`src/rtl/fifo_read_controller_if.sv`:
```
// Signal bundle for fifo_read_controller: pointer exchange, RAM read port, output stream, status.
// pointer_error is present only when FIFO_READ_CONTROLLER_ERROR_CHECK_EN is defined.
interface fifo_read_controller_if #(
  parameter int ADDRESS_WIDTH = 4,
  parameter int DATA_WIDTH    = 8
);
  logic [ADDRESS_WIDTH:0]   write_pointer;
  logic                     read_enable;
  logic [ADDRESS_WIDTH-1:0] read_address;
  logic [DATA_WIDTH-1:0]    read_data;
  logic [ADDRESS_WIDTH:0]   read_pointer;
  logic [DATA_WIDTH-1:0]    out_data;
  logic                     out_valid;
  logic                     out_ready;
  logic                     empty;
  logic [ADDRESS_WIDTH:0]   level;
`ifdef FIFO_READ_CONTROLLER_ERROR_CHECK_EN
  logic                     pointer_error;
`endif

  modport master (
    input  write_pointer, read_data, out_ready,
    output read_enable, read_address, read_pointer, out_data, out_valid, empty, level
`ifdef FIFO_READ_CONTROLLER_ERROR_CHECK_EN
    , output pointer_error
`endif
  );

  modport slave (
    output write_pointer, read_data, out_ready,
    input  read_enable, read_address, read_pointer, out_data, out_valid, empty, level
`ifdef FIFO_READ_CONTROLLER_ERROR_CHECK_EN
    , input pointer_error
`endif
  );
endinterface

```
`src/rtl/fifo_read_controller.sv`:
```
// Read-domain controller of the async FIFO: fetches from a sync-read RAM into a 2-slot output buffer.
// Optional sticky pointer_error output under FIFO_READ_CONTROLLER_ERROR_CHECK_EN.
module fifo_read_controller #(
  parameter int ADDRESS_WIDTH = 4,
  parameter int DATA_WIDTH    = 8
) (
  input  logic                   clock,
  input  logic                   reset,
  fifo_read_controller_if.master bus
);
  localparam int PW = ADDRESS_WIDTH + 1;
  localparam logic [PW-1:0] DEPTH = {1'b1, {ADDRESS_WIDTH{1'b0}}};

  logic [PW-1:0]         read_pointer_q;
  logic [PW-1:0]         available;
  logic [PW-1:0]         level;
  logic [DATA_WIDTH-1:0] head_q;
  logic [DATA_WIDTH-1:0] second_q;
  logic [1:0]            count_q;
  logic                  in_flight_q;
  logic                  pop;
  logic                  fetch;
  logic [2:0]            occupancy;

  // Modulo subtraction absorbs pointer wrap.
  assign available = bus.write_pointer - read_pointer_q;
  assign pop       = (count_q != 2'd0) && bus.out_ready;
  // Slots committed after this cycle; pop requires count>0 so this never underflows.
  assign occupancy = {1'b0, count_q} + {2'b00, in_flight_q} - {2'b00, pop};
  assign fetch     = (available != '0) && (occupancy < 3'd2);

  always_ff @(posedge clock or posedge reset) begin
    if (reset) begin
      read_pointer_q <= '0;
      in_flight_q    <= 1'b0;
    end else begin
      in_flight_q <= fetch;
      if (fetch) read_pointer_q <= read_pointer_q + PW'(1);
    end
  end

  always_ff @(posedge clock or posedge reset) begin
    if (reset) begin
      head_q   <= '0;
      second_q <= '0;
      count_q  <= 2'd0;
    end else begin
      case ({pop, in_flight_q})
        2'b11: begin
          if (count_q == 2'd1) begin
            head_q <= bus.read_data;
          end else begin
            head_q   <= second_q;
            second_q <= bus.read_data;
          end
        end
        2'b10: begin
          head_q  <= second_q;
          count_q <= count_q - 2'd1;
        end
        2'b01: begin
          if (count_q == 2'd0) head_q <= bus.read_data;
          else                 second_q <= bus.read_data;
          count_q <= count_q + 2'd1;
        end
        default: ;
      endcase
    end
  end

  assign level = available + {{(PW-2){1'b0}}, count_q} + {{(PW-1){1'b0}}, in_flight_q};

  assign bus.read_enable  = fetch;
  assign bus.read_address = read_pointer_q[ADDRESS_WIDTH-1:0];
  assign bus.read_pointer = read_pointer_q;
  assign bus.out_data     = head_q;
  assign bus.out_valid    = (count_q != 2'd0);
  assign bus.level        = level;
  assign bus.empty        = (level == '0);

`ifdef FIFO_READ_CONTROLLER_ERROR_CHECK_EN
  logic pointer_error_q;

  // More than DEPTH available can only come from a corrupted or backwards write pointer.
  always_ff @(posedge clock or posedge reset) begin
    if (reset)                  pointer_error_q <= 1'b0;
    else if (available > DEPTH) pointer_error_q <= 1'b1;
  end

  assign bus.pointer_error = pointer_error_q;
`endif
endmodule

```
`src/flat_wrapper.sv`:
```
// flat-port wrapper written by rule: the top's interface ports become plain ports
module fifo_read_controller_flat 
#(
  parameter int ADDRESS_WIDTH = 4,
  parameter int DATA_WIDTH    = 8
)
  (clock, reset, bus_write_pointer, bus_read_data, bus_out_ready, bus_read_enable, bus_read_address, bus_read_pointer, bus_out_data, bus_out_valid, bus_empty, bus_level);
  fifo_read_controller_if #(.ADDRESS_WIDTH(ADDRESS_WIDTH), .DATA_WIDTH(DATA_WIDTH)) bus_i ();
  input  logic clock;
  input  logic reset;
  input wire logic [$bits(bus_i.write_pointer)-1:0] bus_write_pointer;
  input wire logic [$bits(bus_i.read_data)-1:0] bus_read_data;
  input wire logic [$bits(bus_i.out_ready)-1:0] bus_out_ready;
  output wire logic [$bits(bus_i.read_enable)-1:0] bus_read_enable;
  output wire logic [$bits(bus_i.read_address)-1:0] bus_read_address;
  output wire logic [$bits(bus_i.read_pointer)-1:0] bus_read_pointer;
  output wire logic [$bits(bus_i.out_data)-1:0] bus_out_data;
  output wire logic [$bits(bus_i.out_valid)-1:0] bus_out_valid;
  output wire logic [$bits(bus_i.empty)-1:0] bus_empty;
  output wire logic [$bits(bus_i.level)-1:0] bus_level;
  assign bus_i.write_pointer = bus_write_pointer;
  assign bus_i.read_data = bus_read_data;
  assign bus_i.out_ready = bus_out_ready;
  assign bus_read_enable = bus_i.read_enable;
  assign bus_read_address = bus_i.read_address;
  assign bus_read_pointer = bus_i.read_pointer;
  assign bus_out_data = bus_i.out_data;
  assign bus_out_valid = bus_i.out_valid;
  assign bus_empty = bus_i.empty;
  assign bus_level = bus_i.level;
  fifo_read_controller #(.ADDRESS_WIDTH(ADDRESS_WIDTH), .DATA_WIDTH(DATA_WIDTH)) u_core (.clock(clock), .reset(reset), .bus(bus_i));
endmodule
```
`config.mk`:
```
export PLATFORM = asap7
export DESIGN_NAME = fifo_read_controller_flat
export DESIGN_NICKNAME = d
export VERILOG_FILES = /design/src/rtl/fifo_read_controller_if.sv /design/src/rtl/fifo_read_controller.sv /design/src/flat_wrapper.sv
export SDC_FILE = /design/constraint.sdc
export NUM_CORES = 1
export LEC_CHECK = 0
export BUFFER_PORTS_ARGS = -buffer_cell BUFx4_ASAP7_75t_R
export CORE_ASPECT_RATIO = 1.5
export CORE_UTILIZATION = 30
export CORNER = TC
export DETAILED_ROUTE_END_ITERATION = 8
export GPL_TIMING_DRIVEN = 0
export SETUP_SLACK_MARGIN = 10.0
export SLEW_MARGIN = 15
export SYNTH_ARGS = -nofsm -noshare
export SYNTH_HDL_FRONTEND = slang
export SYNTH_SLANG_ARGS = --single-unit
export TNS_END_PERCENT = 20
```
`constraint.sdc`:
```
# times in ps, capacitances in fF
create_clock -name clock -period 600 [get_ports clock]
set_clock_uncertainty 5 [all_clocks]
set_input_delay 120 -clock clock [delete_from_list [all_inputs] [get_ports clock]]
set_output_delay 120 -clock clock [all_outputs]
set_load 0.5 [all_outputs]
```
==> results of run 1 <==
## through the flow
| stage | hold slack, ps | setup WS (ps) | utilization (%) | cell area, sq um |
|---|---|---|---|---|
| finish | 62.3 | 39.3 | 42.4 | 28.8 |
| global route | 64.8 | 14.1 | 42.4 | 28.8 |
| CTS | 62.8 | 13.5 | 42.3 | 28.7 |
| detailed placement | 64.7 | 14.6 | 41.4 | 28.2 |
| global placement | 64.9 | 17.8 | 41.4 | 28.2 |
| floorplan | 63.7 | 84.3 | - | 22.0 |
## area by class of cell
type / count / area (sq um) / area share [%]
Sequential cell: 24 / 9.10 / 31.6
Timing Repair Buffer: 42 / 4.24 / 14.7
Multi-Input combinational cell: 87 / 9.83 / 34.1
Tie cell: 24 / 1.05 / 3.64
Inverter: 22 / 0.962 / 3.34
Buffer: 11 / 1.09 / 3.79
Tap cell: 74 / 2.16 / 7.49
Clock buffer: 4 / 0.394 / 1.37
## how the worst max path moves through the flow
stage          slack [ps]  depth (start not counted)                        from              end
2_1_floorplan          84                          7        bus_write_pointer[0]        bus_empty
3_3_place_gp           18                          9        bus_write_pointer[0]        bus_empty
3_5_place_dp           15                          9        bus_write_pointer[0]        bus_empty
4_1_cts                14                         10  u_core.bus.read_pointer[0]  bus_read_enable
5_1_grt                14                         10  u_core.bus.read_pointer[0]  bus_read_enable
6_report               39                         10  u_core.bus.read_pointer[0]        bus_empty
## repair_timing
item | CTS | global route
pin swaps | 1 | 1
endpoints found under the setup margin | 1 | 2
hold buffers | 0 | 0
setup buffers | 2 | 1
gates resized for setup | 0 | 0
cloned | 0 | 0
## power by group
group	internal (uW)	switching, uW	leakage [uW]
logic	173	118	0.0141
registers	85.9	17.7	0.00437
clock network	10.8	14.5	0.000443
## cell families after synthesis
group | Yosys count
compound gates | 37
simple gates | 34
buf+inv | 33
flops | 24
xor+xnor | 11
fa+ha+maj | 5
other cells | 1
## worst max-delay path, delay by kind of cell, from the launching register on
family	cells	cell delay (ps)
flip-flops	1	88
XOR/XNOR	1	36
buffers and inverters	3	71
adder cells (fa/ha/maj)	3	106
AND/OR/NAND/NOR	3	85
## registers in the layout (all words and copies together) (netlist names)
name	count
u_core.bus.out_data	8
u_core.second_q	8
u_core.bus.read_pointer	5
u_core.count_q	2
u_core.in_flight_q	1
## per-layer routing
layer | wire length [um] | track usage [%] | vias up
M7 | 0 | 0 | -
M6 | 0 | 0 | 0
M5 | 12 | 1.41 | 0
M4 | 37 | 2.23 | 15
M3 | 191 | 9.55 | 68
M2 | 141 | 8.78 | 740
M1 | - | - | 557
## cells in the final DEF, fill, tap and decap left out
master / netlist / routed
AND2x2: 2 / 2
AND3x1: 1 / 1
AO21x1: 9 / 9
AO21x2: 2 / 2
AOI21x1: 2 / 2
BUFx2: 5 / 8
BUFx3: 2 / 5
BUFx4: 0 / 39
BUFx4f: 1 / 1
BUFx6f: 3 / 3
BUFx8: 0 / 1
DFFASRHQNx1: 24 / 24
FAx1: 5 / 5
INVx1: 22 / 22
NAND2x1: 19 / 19
NAND2x2: 1 / 1
NAND3x1: 1 / 1
NOR2x1: 3 / 3
NOR2x2: 1 / 1
OA211x2: 8 / 8
OA21x2: 11 / 11
OAI21x1: 5 / 5
OR2x2: 2 / 2
OR3x1: 3 / 3
OR4x1: 1 / 1
TIEHIx1: 1 / 24
XNOR2x2: 7 / 7
XOR2x2: 4 / 4
==> flow_summary_export.csv, run 1 <==
group,metric,value,unit
placement,portBuffers,39,
synth,synth_compound_area_share,18.4,%
synth,synth-seq-cells,24,
min_path,worstHoldStart,"u_core.bus.out_data[5]",
final_layout,num-fill-cells,352,
flow_run,drv_cap,0,
cts,cts_tree,"built",
synth,synth_top_cell_by_area,"DFFASRHQNx1",
synth,synthSimpleGateAreaFrac,15.1,%
route,final_antenna_net_count,0,
timing,slew_viol_final,0,
synth,async_reset_ff_share,100,%
critical_path,worstPathArrival,436,ps
die,rows,37,
cts,clk_latency,50,ps
timing,timing.final.crit_period,561,ps
die,die_y,12.3,um
critical_path,reg2reg_from,"u_core.bus.read_pointer[0]",
synth,avgSynthCellArea,0.145,sq um
global_routing,grt_max_degree,25,
synth,synth_seq_area_share,43.3,%
global_routing,grt_pass1_wl,628,um
synth,yosys_warnings,1,
critical_path,crit_path_frequent_cell,"FAx1",
global_routing,grt_usage,4.51,%
route,wl,383,um
min_path,min_to,"u_core.bus.out_data[5]",
critical_path,rrSetupSlack,178,ps
critical_path,crit_chain,"OR2x2 > FAx1 > FAx1 > INVx1 > FAx1 > BUFx3 > XNOR2x2 > OR4x1 > NOR2x1 > BUFx4",
route,viasPerCell,4.79,
critical_path,cp_slowest_cell,"DFFASRHQNx1",
synth,synthTopCellsByArea,"DFFASRHQNx1, NAND2x1, OA21x2",
power_and_ir_drop,power.density,14500,nW/um^2
placement,dp_hpwl,304,um
timing,fin_crit_sh,93.5,%
timing,finalHoldViolations,0,
final_layout,fin_nets,236,
synth,ys.flop_type,"DFFASRHQNx1",
placement,place_inst,281,
die,die_area,108,sq um
min_path,min_path_cells,2,
final_layout,syn2layout_area_growth,37.1,%
critical_path,crit_required,475,ps
power_and_ir_drop,p_leak,0.0189,uW
synth,yosys.cell_count.top_type,"DFFASRHQNx1",
timing,setup_viol,0,
cts,cts-buffers-inserted,3,
route,drc,0,
final_layout,final_cell_count_no_fill,288,
synth,synth_area,21.0,sq um
critical_path,max_stage_delay,88,ps
critical_path,cp_max_fo,6,
die,core_area,68.0,sq um
critical_path,cp-end-kind,"primary output",
synth,synthesis.instances,145,
critical_path,start_kind,"flop",
timing,worstMarginPinSlew,211,ps
route,dr.first_iter.drc_count,17,
die,die_x,8.84,um
timing,timing.fmax,1780,MHz
route,dr.pass1.iters,2,
cts,numClockSinks,24,
placement,routabilityCongestion,0.502,
critical_path,timing.rr.end,"u_core.bus.read_pointer[4]",
timing,rsz0062_at_grt,"no",
route,route.vias.total,1380,
die,start_util,30.9,%
synth,synthAdderAreaFrac,4.85,%
synth,netlist.area_leader.share,43.3,%
global_routing,first_global_vias,1392,
cts,clk_path_buf_depth,2,
power_and_ir_drop,power.total,419,uW
global_routing,grt-ovfl-total,0,
cts,cts_root_buffer,"BUFx2",
timing,tns,0,ps
synth,synth_xor_xnor_area_share,8.39,%
final_layout,num_antenna_cells,0,
route,wl_per_cell,1.33,um
min_path,hold_class,"reg2reg",
cts,ctsHtreeMaxLevel,1,
die,top_level_ports,41,
critical_path,crit_type,"reg2out",
synth,synth_comb_area_leader,"compound AO/OA/AOI/OAI gates",
timing,slew-limit-headroom,34.1,%
cts,clkTransAtPathRegs,40,ps
status,status,"finished, final reports clean",
synth,synth_commonest_cells,"DFFASRHQNx1, INVx1, NAND2x1",
power_and_ir_drop,vdd_drop_max,2.39,mV
critical_path,r2r_cells,11,
final_layout,drive_above_1_share,44.4,%
synth,ys_types,26,
No activity file was read; power rests on OpenSTA's default activity.
==> run 2: changes to the inputs <==
--- a/config.mk
+++ b/config.mk
@@ -5,6 +5,7 @@
 export SDC_FILE = /design/constraint.sdc
 export NUM_CORES = 1
 export LEC_CHECK = 0
+export ABC_AREA = 1
 export BUFFER_PORTS_ARGS = -buffer_cell BUFx4_ASAP7_75t_R
 export CORE_ASPECT_RATIO = 1.5
 export CORE_UTILIZATION = 30
==> run 2 against run 1 <==
  * Cell count grew 11%
  * Critical path depth grew 1
  * First-iteration DRC count rose by 12%
  * Hold slack better by 1.9 ps
  * Clock power increased by 15%
  * Utilization decreased by 1.4 points
  * Critical endpoint unchanged
  * Largest power group unchanged
==> flow_summary_export.csv, run 2 <==
group,metric,value,unit
power_and_ir_drop,power.total,459,uW
final_layout,mostFrequentLayoutCells,"BUFx4, INVx1, NAND2x1, DFFASRHQNx1, TIEHIx1",
critical_path,path_buf_inv,4,
die,top_level_ports,41,
die,die_y,12.9,um
timing,timing.fmax,1740,MHz
final_layout,num-fill-cells,402,
final_layout,multi_input_area,12.5,sq um
timing,slew_viol_final,0,
cts,clkTransAtPathRegs,25,ps
cts,cts_root_buffer,"BUFx4",
synth,synth_comb_area_leader,"simple AND/OR/NAND/NOR gates",
status,status,"finished, final reports clean",
timing,timing.final.crit_period,573,ps
global_routing,m2_usage,9.73,%
global_routing,grt_usage,4.88,%
synth,ys_types,26,
cts,clk_latency,53,ps
route,route.vias.total,1570,
critical_path,max_stage_delay,62,ps
critical_path,crit_chain,"BUFx4 > OR2x4 > FAx1 > FAx1 > INVx1 > FAx1 > BUFx3 > XOR2x2 > OR4x1 > NOR2x1 > BUFx4",
final_layout,final_area,32.0,sq um
synth,synth-seq-cells,24,
route,wl,443,um
synth,synth_xor_xnor_area_share,10.2,%
route,final_antenna_net_count,0,
timing,fin_ws,26.7,ps
synth,synthesis.instances,170,
critical_path,cp_max_fo,2,
power_and_ir_drop,clkPwrFrac,6.3,%
critical_path,crit_path_frequent_cell,"FAx1",
cts,clk_path_buf_depth,2,
flow_run,drv_cap,0,
timing,slew-limit-headroom,33.9,%
power_and_ir_drop,p_leak,0.0214,uW
critical_path,crit_type,"in2out",
final_layout,final_cell_count_no_fill,321,
final_layout,num_antenna_cells,0,
final_layout,layout.area.seq,9.10,sq um
synth,synthAdderAreaFrac,4.29,%
die,start_util,30.4,%
min_path,worstHoldStart,"u_core.second_q[0]",
critical_path,critPathTopFamily,"adder cells",
synth,async_reset_ff_share,100,%
cts,cts_tree,"built",
placement,routabilityCongestion,0.548,
final_layout,mostFrequentLayoutCell,"BUFx4",
die,rows,40,
cts,cts-buffers-inserted,3,
critical_path,cp-end-kind,"primary output",
synth,avgSynthCellArea,0.140,sq um
placement,dp_hpwl,343,um
critical_path,crit_required,475,ps
power_and_ir_drop,p_switching,179,uW
route,viasPerCell,4.89,
global_routing,m4_usage,1.83,%
power_and_ir_drop,power.density,14300,nW/um^2
placement,placed_area,31.2,sq um
timing,holdWs,64.2,ps
synth,synth_compound_area_share,15.3,%
final_layout,syn2layout_area_growth,34.7,%
route,wl_per_cell,1.38,um
route,dr.first_iter.drc_count,19,
min_path,hold_class,"reg2reg",
power_and_ir_drop,p_sw_share,38.9,%
global_routing,grt-ovfl-total,0,
global_routing,grt_max_degree,25,
timing,rsz0062_at_grt,"no",
power_and_ir_drop,p_comb_share,71.4,%
route,drc,0,
cts,ctsHtreeMaxLevel,1,
placement,place_ws,-12.3,ps
die,die_x,9.27,um
power_and_ir_drop,p_int,281,uW
critical_path,start_kind,"input port",
cts,numClockSinks,24,
synth,synthTopCellsByArea,"DFFASRHQNx1, AOI21x1, NAND2x1",
synth,synth_top_cell_by_area,"DFFASRHQNx1",
die,core_area,78.1,sq um
timing,finalHoldViolations,0,
timing,fin_crit_sh,95.5,%
critical_path,cp_slowest_cell,"FAx1",
global_routing,first_global_vias,1587,
route,dr.pass1.iters,2,
power_and_ir_drop,power_frac_seq,22.3,%
synth,synth_seq_area_share,38.3,%
placement,portBuffers,40,
critical_path,reg2reg_from,"u_core.bus.read_pointer[1]",
power_and_ir_drop,vdd_drop_max,2.89,mV
timing,setup_viol,0,
global_routing,grt_use_m3,10.7,%
synth,synthSimpleGateAreaFrac,22.9,%
critical_path,crit_start,"bus_write_pointer[0]",
critical_path,worstPathArrival,448,ps
cts,hold_buffers,0,
synth,ys.flop_type,"DFFASRHQNx1",
final_layout,fin_nets,263,
global_routing,grt_pass1_wl,751,um
die,die_area,120,sq um
synth,netlist.area_leader.share,38.3,%
synth,synth_area,23.8,sq um
global_routing,busiest_layer,"M3",
placement,place_inst,313,
cts,post_cts_resized,0,
synth,synth_commonest_cells,"DFFASRHQNx1, INVx1, NAND2x1",
final_layout,drive_above_1_share,39.4,%
synth,yosys_warnings,1,
timing,worstMarginPinSlew,211,ps
[run 2: metrics by stage]
stage	setup TNS (ps)	util, %
final	0	41.0
after global routing	0	41.0
after CTS	0	41.0
after detailed placement	-12.3	39.9
after global placement	-10.0	39.9
after floorplan	0	-
[run 2: final timing paths]
| path | endpoint | slack (ps) | cells past startpoint |
|---|---|---|---|
| max reg2reg | u_core.bus.read_pointer[4] | 195 | 11 |
| min reg2reg | u_core.second_q[0] | 64 | 2 |
| max in group asynchronous | u_core.bus.out_data[3] | 437 | 2 |
| min | u_core.second_q[0] | 64 | 2 |
| max | bus_empty | 27 | 11 |
| min in group asynchronous | u_core.bus.read_pointer[0] | 117 | 2 |
[run 2: power groups by stage]
stage	clock network [uW]	registers (uW)	logic (uW)
floorplan	0	103	234
global placement	0	106	320
detailed placement	0	106	321
CTS	29.9	103	333
global route	31.0	104	348
finish	29.0	102	328
[run 2: cells by family (layout without fill, tap and decap cells)]
family	count (synthesis)	count (layout)
and+or+nand+nor	59	59
buffers and inverters	34	82
AOI/OAI and AO/OA	32	32
DFF	24	24
xor gates and xnor gates	15	15
adders and majority gates	5	5
other	1	24
[run 2: final cells by class]
class                      count  area share [%]
buffer                         9            3.10
timing repair buffer          44            13.8
tie                           24            3.28
inverter                      25            3.46
sequential                    24            28.4
clock buffer                   4            1.50
multi-input combinational    111            39.1
tap                           80            7.28
[run 2: layer usage]
metal | part of all wire (%) | wire length, um
M2 | 37 | 163
M3 | 52 | 231
M4 | 7.9 | 35
M5 | 2.7 | 12
M6 | 0 | 0
M7 | 0 | 0
[run 2: worst register-to-register path, stage by stage, from the launching register on]
cell and delay [ps]:
DFFASRHQNx1 92, FAx1 48, FAx1 30, INVx1 19, FAx1 59, NOR2x1 21
NAND2x1 22, NOR3x1 19, AOI21x1 18, BUFx3 29, NAND2x1 13, NAND2x1 14
[run 2: what timing repair did]
item,4_1_cts,5_1_grt
pin swaps,3,1
endpoints found under the setup margin,1,1
setup buffers,4,0
==> run 3: changes to the inputs <==
--- a/config.mk
+++ b/config.mk
@@ -6,8 +6,9 @@
 export NUM_CORES = 1
 export LEC_CHECK = 0
 export ABC_AREA = 1
-export BUFFER_PORTS_ARGS = -buffer_cell BUFx4_ASAP7_75t_R
+export BUFFER_PORTS_ARGS = -buffer_cell BUFx2_ASAP7_75t_R
 export CORE_ASPECT_RATIO = 1.5
+export CORE_MARGIN = 1
 export CORE_UTILIZATION = 30
 export CORNER = TC
 export DETAILED_ROUTE_END_ITERATION = 8
==> constraint.sdc (replaced) <==
# times in ps, capacitances in fF
create_clock -name clock -period 600 [get_ports clock]
set_clock_uncertainty 5 [all_clocks]
set_input_delay 0 -clock clock [delete_from_list [all_inputs] [get_ports clock]]
set_output_delay 0 -clock clock [all_outputs]
set_load 0.5 [all_outputs]
==> run 3 against run 2 <==
  * Global-route usage increased by 0.072 points
  * Count of clock-buffer cells in the layout decreased by 1
  * Wire length increased by 1.1%
  * Highest routed layer unchanged
  * Register-to-register slack got worse by 43 ps
  * Largest power group unchanged
  * Critical path type is now reg2out
  * Hold slack got worse by 62 ps
==> flow_summary_export.csv, run 3 (synthesis gave the netlist of run 2 again) <==
group,metric,value,unit
status,status,"finished, final reports clean",
final_layout,layout.area.seq,9.10,sq um
cts,clkTransAtPathRegs,29,ps
final_layout,num-fill-cells,430,
power_and_ir_drop,power.density,13200,nW/um^2
placement,dp_hpwl,337,um
global_routing,first_global_vias,1735,
timing,timing.fmax,2070,MHz
final_layout,multi_input_area,12.5,sq um
final_layout,final_core_util,42.2,%
power_and_ir_drop,p_switching,181,uW
final_layout,fin_nets,294,
timing,timing.final.crit_period,484,ps
cts,numClockSinks,24,
critical_path,worstPathArrival,479,ps
critical_path,cp_max_fo,7,
power_and_ir_drop,vdd_drop_max,2.28,mV
power_and_ir_drop,p_int,254,uW
critical_path,cp-end-kind,"primary output",
timing,slew-limit-headroom,33.2,%
final_layout,syn2layout_area_growth,38.6,%
die,die_area,120,sq um
final_layout,mostFrequentLayoutCell,"BUFx2",
timing,finalHoldViolations,0,
route,viasPerCell,4.82,
timing,fin_crit_sh,80.7,%
power_and_ir_drop,p_leak,0.0211,uW
cts,cts_root_buffer,"BUFx4",
critical_path,start_kind,"flop",
placement,routabilityCongestion,0.549,
final_layout,drive_above_1_share,46.3,%
global_routing,grt_max_degree,25,
critical_path,crit_required,595,ps
timing,tns,0,ps
final_layout,num_antenna_cells,0,
power_and_ir_drop,power_frac_seq,23.9,%
timing,slew_viol_final,0,
route,final_antenna_net_count,0,
die,rows,40,
power_and_ir_drop,p_comb_share,70.2,%
critical_path,crit_chain,"OR2x4 > FAx1 > FAx1 > INVx1 > FAx1 > NOR2x1 > NAND2x1 > NOR3x1 > AOI21x1 > BUFx2",
cts,clk_latency,55,ps
route,drc,0,
cts,postCtsSetupRepairBufs,0,
global_routing,grt-ovfl-total,0,
flow_run,drv_cap,0,
final_layout,final_area,33.0,sq um
cts,cts-buffers-inserted,3,
timing,rsz0062_at_grt,"no",
final_layout,mostFrequentLayoutCells,"BUFx2, INVx1, NAND2x1, DFFASRHQNx1, TIEHIx1",
cts,post_cts_resized,0,
route,wl_per_cell,1.27,um
min_path,hold_class,"in2reg",
die,die_y,12.9,um
die,top_level_ports,41,
route,dr.pass1.iters,2,
critical_path,crit_type,"reg2out",
die,start_util,30.4,%
global_routing,grt_pass1_wl,774,um
placement,portBuffers,40,
cts,cts_tree,"built",
route,wl,448,um
cts,clk_path_buf_depth,2,
critical_path,crit_path_frequent_cell,"FAx1",
route,route.vias.total,1698,
power_and_ir_drop,clkPwrFrac,5.9,%
placement,placed_area,30.0,sq um
timing,setup_viol,0,
timing,worstMarginPinSlew,214,ps
critical_path,cp_slowest_cell,"DFFASRHQNx1",
die,core_area,78.1,sq um
power_and_ir_drop,p_sw_share,41.6,%
route,dr.first_iter.drc_count,20,
critical_path,max_stage_delay,84,ps
die,die_x,9.27,um
global_routing,grt_usage,4.95,%
cts,ctsHtreeMaxLevel,1,
run 3: area by class of cell:
cell class              count  area share, %
repair buffers             75           16.6
clock inverters             1          0.221
flip-flops and latches     24           27.6
well taps                  80           7.08
tie cells                  24           3.18
multi-input cells         111           38.0
inverters                  25           3.36
clock buffers               3          0.929
plain buffers               9           3.01
run 3: metal layers:
metal,wire length (um),vias to the layer above,global-route usage [%]
M1,-,690,-
M2,160,932,9.95
M3,236,61,10.8
M4,39,15,2.00
M5,12,0,1.24
M6,0,0,0
M7,0,-,0
run 3: timing repair:
| action | in CTS | in global routing |
|---|---|---|
| hold buffers | 35 | 0 |
| endpoints found under the hold margin | 41 | 0 |
| endpoints found under the setup margin | 0 | 0 |
run 3: final timing paths:
| check | from | endpoint | slack [ps] | cells after the start |
|---|---|---|---|---|
| min | bus_write_pointer[1] | u_core.in_flight_q | 3 | 4 |
| max reg2reg | u_core.bus.read_pointer[0] | u_core.bus.read_pointer[4] | 152 | 11 |
| min reg2reg | u_core.second_q[3] | u_core.bus.out_data[3] | 63 | 2 |
| max | u_core.bus.read_pointer[0] | bus_read_enable | 116 | 10 |
| min in group asynchronous | reset | u_core.bus.read_pointer[0] | 6 | 3 |
| max in group asynchronous | reset | u_core.bus.out_data[7] | 547 | 3 |
run 3: worst max-delay path, delay by kind of cell, from the launching register on:
kind                     cells  cell delay [ps]
adder cells (fa/ha/maj)      3              136
buffers and inverters        2               51
AND/OR/NAND/NOR              4              109
flip-flops                   1               84
AO/OA/AOI/OAI                1               42
run 3: metrics by stage:
step / cells / setup WS [ps] / hold WS (ps) / total power (uW)
global route: 352 / 90.3 / 6.05 / 457
detailed placement: 313 / 146 / 23.0 / 403
global placement: 313 / 147 / 23.3 / 401
floorplan: 193 / 183 / 3.02 / 337
CTS: 352 / 110 / 2.39 / 440
finish: 352 / 116 / 2.67 / 435
run 3: power groups by stage:
stage	Clock (uW)	Sequential (uW)	Combinational, uW
after CTS	26.0	105	310
after global routing	27.3	106	324
after global placement	0	106	295
final	25.6	104	306
after detailed placement	0	106	296
after floorplan	0	103	234
